### config.mk
export PLATFORM = asap7
export DESIGN_NAME = uart_tx_arbiter
export DESIGN_NICKNAME = d
export VERILOG_FILES = /design/src/rtl/uart_tx_arbiter.sv
export SDC_FILE = /design/constraint.sdc
export NUM_CORES = 1
export LEC_CHECK = 0
export BUFFER_PORTS_ARGS = -buffer_cell BUFx2_ASAP7_75t_R
export CAP_MARGIN = 20
export CORE_UTILIZATION = 53
export CORNER = BC
export CTS_BUF_LIST = BUFx16f_ASAP7_75t_R
export CTS_CLUSTER_SIZE = 30
export DETAILED_ROUTE_END_ITERATION = 7
export PLACE_DENSITY = 0.83
export SYNTH_ARGS = -nofsm -noshare
export SYNTH_HDL_FRONTEND = slang
export SYNTH_SLANG_ARGS = --single-unit
export TNS_END_PERCENT = 100
### constraint.sdc
# times in ps, capacitances in fF
create_clock -name clock -period 420 [get_ports clock]
set_clock_uncertainty 15 [all_clocks]
set_input_delay 63 -clock clock [delete_from_list [all_inputs] [get_ports clock]]
set_output_delay 63 -clock clock [all_outputs]
set_load 10 [all_outputs]
### src/rtl/uart_tx_arbiter.sv
// Round-robin arbiter sharing one UART_cntrl Tx FIFO among NUM_REQ byte streams.
// Define UART_TX_ARB_PRIO_EN for fixed priority (lowest valid index wins).
module uart_tx_arbiter #(
    parameter int NUM_REQ   = 4,
    parameter int BURST_MAX = 4,
    parameter int GW        = $clog2(NUM_REQ)
) (
    input  logic                 clock,
    input  logic                 reset_n,
    input  logic [NUM_REQ-1:0]   req_valid,
    input  logic [NUM_REQ*8-1:0] req_data,
    input  logic [NUM_REQ-1:0]   req_last,
    output logic [NUM_REQ-1:0]   req_ready,
    output logic                 fifo_wren,
    output logic [7:0]           fifo_wdata,
    input  logic                 data_fulltx,
    input  logic                 data_emptytx,
    input  logic                 busy_tx,
    output logic                 start_tx,
    output logic [GW-1:0]        grant_id,
    output logic                 active
);

    typedef enum logic [1:0] {IDLE, ARB, XFER, DRAIN} state_t;

    state_t        state;
    logic [GW-1:0] last_grant;
    logic [7:0]    burst_cnt;
    logic [GW-1:0] pick;
    logic          pick_ok;
    logic          xfer;
    logic          any_valid;
    logic          done;

    assign xfer      = (state == XFER);
    assign any_valid = |req_valid;

    // Winner selection for the next ARB cycle
    always_comb begin
        pick    = last_grant;
        pick_ok = 1'b0;
`ifdef UART_TX_ARB_PRIO_EN
        for (int i = NUM_REQ - 1; i >= 0; i--) begin
            if (req_valid[i]) begin
                pick    = GW'(i);
                pick_ok = 1'b1;
            end
        end
`else
        // Descending scan so the index right after last_grant wins
        for (int k = NUM_REQ; k >= 1; k--) begin
            if (req_valid[(int'(last_grant) + k) % NUM_REQ]) begin
                pick    = GW'((int'(last_grant) + k) % NUM_REQ);
                pick_ok = 1'b1;
            end
        end
`endif
    end

    // Zero-latency byte path from the granted requester into the FIFO
    always_comb begin
        req_ready  = '0;
        fifo_wren  = 1'b0;
        fifo_wdata = 8'h00;
        if (xfer) begin
            req_ready[grant_id] = ~data_fulltx;
            fifo_wren  = req_valid[grant_id] & ~data_fulltx;
            fifo_wdata = req_data[int'(grant_id)*8 +: 8];
        end
    end

    assign done = fifo_wren &
                  (req_last[grant_id] | ((burst_cnt + 8'd1) == 8'(BURST_MAX)));

    // Arbitration FSM; start_tx is held through the whole busy period.
    // An ARB entered with no valid requester falls through to DRAIN.
    always_ff @(posedge clock or negedge reset_n) begin
        if (!reset_n) begin
            state      <= IDLE;
            start_tx   <= 1'b0;
            grant_id   <= '0;
            active     <= 1'b0;
            last_grant <= GW'(NUM_REQ - 1);
            burst_cnt  <= 8'd0;
        end else begin
            unique case (state)
                IDLE: begin
                    start_tx <= 1'b0;
                    if (any_valid) begin
                        state  <= ARB;
                        active <= 1'b1;
                    end
                end
                ARB: begin
                    if (pick_ok) begin
                        grant_id   <= pick;
                        last_grant <= pick;
                        burst_cnt  <= 8'd0;
                        state      <= XFER;
                    end else begin
                        state <= DRAIN;
                    end
                end
                XFER: begin
                    if (fifo_wren) begin
                        burst_cnt <= burst_cnt + 8'd1;
                        start_tx  <= 1'b1;
                        if (done)
                            state <= any_valid ? ARB : DRAIN;
                    end
                end
                DRAIN: begin
                    if (any_valid) begin
                        state <= ARB;
                    end else if (data_emptytx && !busy_tx) begin
                        state    <= IDLE;
                        start_tx <= 1'b0;
                        active   <= 1'b0;
                    end
                end
            endcase
        end
    end

endmodule
==> metrics.md <==
| Metric | Value |
|---|---|
| Power density over the cells | `19,800 nW/µm²` |
| CP bufs+invs | `3` |
| Initial DRC Count | `61` |
| Largest net degree at the start of global routing | `17` |
| Status | `finished, final reports clean` |
| TritonCTS clock tree | `done` |
| Boundary Pins | `62` |
| Die Wd | `8.36 µm` |
| Vias post-DR | `1,900` |
| WP data arrival | `288 ps` |
| Max Freq | `2730 MHz` |
| Root buf cell | `BUFx16f` |
| Total CTS buffers | `3` |
| Fin nets | `302` |
| Synth Area per Inst | `0.116 µm²` |
| Grt total ovfl | `0` |
| Main synth FF type | `DFFASRHQNx1` |
| Ranking of synthesized cells by area | `DFFASRHQNx1 (28%), AO21x1 (12%), AND2x2 (9.4%)` |
| Post-synth design cell area | `21.4 µm²` |
| Min-delay worst type | `register to register` |
| Post-synthesis xor/xnor area fraction | `0.748%` |
| Port Buffers | `61` |
| Reg2Reg Launch Point | `grant_id[1]$_DFFE_PN0P_` |
| Synth area leader | `DFFASRHQNx1` |
| Finish-stage setup viols | `0` |
| Dpl cell area | `27.0 µm²` |
| Delay-heaviest family, CP | `buffers and inverters` |
| Share of layout cells above drive strength 1 | `49.6%` |
| Ys async rst share | `100%` |
| Worst setup path class | `register to output pin` |
| Cts hold-fix bufs | `0` |
| Adder-Cell Fraction of Synth Area | `0%` |
| Max Used Layer | `M5` |
| Fin. max-slew vios | `0` |
| CP Launch Point | `grant_id[1]$_DFFE_PN0P_` |
| HP Start | `start_tx$_DFFE_PN0P_` |
| RSZ-0062 raised after global routing | `no` |
| Compound-cell area share of the yosys netlist | `32.0%` |
| FP Rows | `23` |
| DIE AREA | `69.9 µm²` |
| CTS sink cnt | `16` |
| Final ANT Viol Nets | `0` |
| Final-report hold violation count | `0` |
| Die Ht | `8.36 µm` |
| Core ar. | `39.2 µm²` |
| Ant. Diodes | `0` |
| Peak supply drop | `6.72 mV` |
| Synth warnings | `1` |
| Register area share after synthesis | `28.3%` |
| DR pass1 iterations | `3` |
| DRC errors left | `0` |
| First-pass GRT wire length | `788 µm` |
| CP required | `342 ps` |
| Vias in the first global route | `1,945` |
| CTS clk-pin slew, worst paths | `7 ps` |
| Slowest cell on the critical path | `DFFASRHQNx1` |
| Worst setup EP type | `output pin` |
| Simple-Gate Fraction of Synth Area | `29.4%` |
| Top cell type's share of synthesized area | `28.3%` |
| Synthesized flop and latch total | `16` |
| Max Root-Sink Buffers | `2` |
| # resized after CTS | `0` |
| CP max FO | `15` |
| Tcrit/Tclk final | `87.1%` |
| Cells after Synth | `185` |
| Worst Setup Start Kind | `register` |
| Clock H-tree levels | `1` |
| Worst-path cell chain | `INVx1 -> OA211x2 -> OR3x1 -> INVx8 -> BUFx2` |
| Fin crit period | `366 ps` |
| Total power | `0.555 mW` |
| Setup bufs post-CTS | `0` |
| Worst slew margin | `68.1%` |
| WL per Instance | `1.56 µm` |
| Max-cap violations | `0` |
| WHS | `25.3 ps` |
| P&R area growth vs syn | `30.9%` |
| DP HPWL | `395 µm` |
| Setup TNS | `0 ps` |
| Wl on M2 | `146 µm` |
| WL final | `470 µm` |
| Crit path largest cell delay | `70 ps` |
| RePlAce Congestion | `0.533` |
| Final Instance Area | `28.1 µm²` |
| Worst Tran Pin Value | `102 ps` |
| Largest family of logic cells by synthesized area | `compound AO/OA/AOI/OAI gates` |
| Via density | `6.29` |
| Synth unique cells | `27` |
| Wire length on M4 | `45 µm` |
| M3 wire length | `237 µm` |
| Worst skew pair latency | `28 ps` |
| Gr usage total | `8.85%` |
| Pleak | `16.1 nW` |
| Initial core utilization | `54.7%` |
## final timing paths
| kind | endpoint | slack (ps) | cells after the start |
|---|---|---|---|
| max reg2reg | burst_cnt[5]$_DFFE_PN0P_ | 129 | 6 |
| min reg2reg | start_tx$_DFFE_PN0P_ | 25 | 1 |
| max | fifo_wren | 54 | 5 |
| max in group asynchronous | last_grant[0]$_DFFE_PN1P_ | 333 | 1 |
| min in group asynchronous | burst_cnt[0]$_DFFE_PN0P_ | 26 | 1 |
| min | start_tx$_DFFE_PN0P_ | 25 | 1 |
## layout make-up
class                           instances  area, µm²
Fill cell                             237       11.2
Inverter                               20      0.977
Tap cell                               46       1.34
Timing Repair Buffer                   63       4.62
Multi-Input combinational cell        137       13.3
Tie cell                               16      0.700
Clock buffer                            3      0.962
Clock inverter                          1     0.0583
Sequential cell                        16       6.07
## where the power goes
group	switching (mW)	leakage [nW]	internal, mW
Combinational	0.198	13.4	0.157
Sequential	0.0357	1.75	0.0741
Clock	0.0244	1.01	0.0659
Total	0.259	16.1	0.297
## registers in the layout (all words and copies together), names as in the netlist
register    count
last_grant      2
state           2
start_tx        1
grant_id        2
burst_cnt       8
active          1
## cell families after synthesis
kind of cell / after synthesis
other: 1
AOI/OAI and AO/OA: 66
buffers and inverters: 31
DFF: 16
xor gates and xnor gates: 1
and+or+nand+nor: 70
## placed cells by master (no fill, tap or decap)
cell type    instances
OAI21x1              8
AOI21x1              2
BUFx16f              3
AO21x1              30
NOR2x1               1
OR4x1                3
XNOR2x2              1
AND3x1               5
OR3x1               13
AO221x1              1
DFFASRHQNx1         16
AND4x1               3
BUFx2               61
TIEHIx1             16
OR2x2               12
NAND2x1              8
AO22x1               1
AOI221x1             1
BUFx3                2
INVx2                1
AND2x2              23
INVx1               19
INVx8                1
AO21x2               2
OA211x2             14
AND5x1               1
OA33x2               1
NOR3x1               1
OA21x2               6
## worst register-to-register path: cells and delay by family, from the launching register on
kind	cells	stage delay (ps)
buffers and inverters	2	58
flip-flops	1	70
AO/OA/AOI/OAI	3	77
AND/OR/NAND/NOR	1	57
## metrics by stage
stage / setup WS (ps) / util [%] / instances
3_3_place_gp: 88.7 / 68.9 / 298
6_report: 54.0 / 71.5 / 302
5_1_grt: 41.9 / 71.5 / 302
3_5_place_dp: 84.5 / 68.9 / 298
2_1_floorplan: 166 / - / 200
4_1_cts: 54.0 / 71.5 / 302
## cell usage after synthesis, types with 2 or more instances
cell / n
AO21x1: 30
AND2x2: 23
INVx1: 19
DFFASRHQNx1: 16
OA211x2: 14
OR3x1: 13
OR2x2: 12
BUFx2: 8
NAND2x1: 8
OAI21x1: 8
OA21x2: 6
AND3x1: 5
AND4x1: 3
BUFx6f: 3
OR4x1: 3
AO21x2: 2
AOI21x1: 2
## metal layers
metal / GRT usage (%) / vias up
M1: - / 770
M2: 16.6 / 952
M3: 18.9 / 129
M4: 3.21 / 49
M5: 4.64 / 0
M6: 0 / 0
M7: 0 / -
Power figures use the tool's default switching activity.
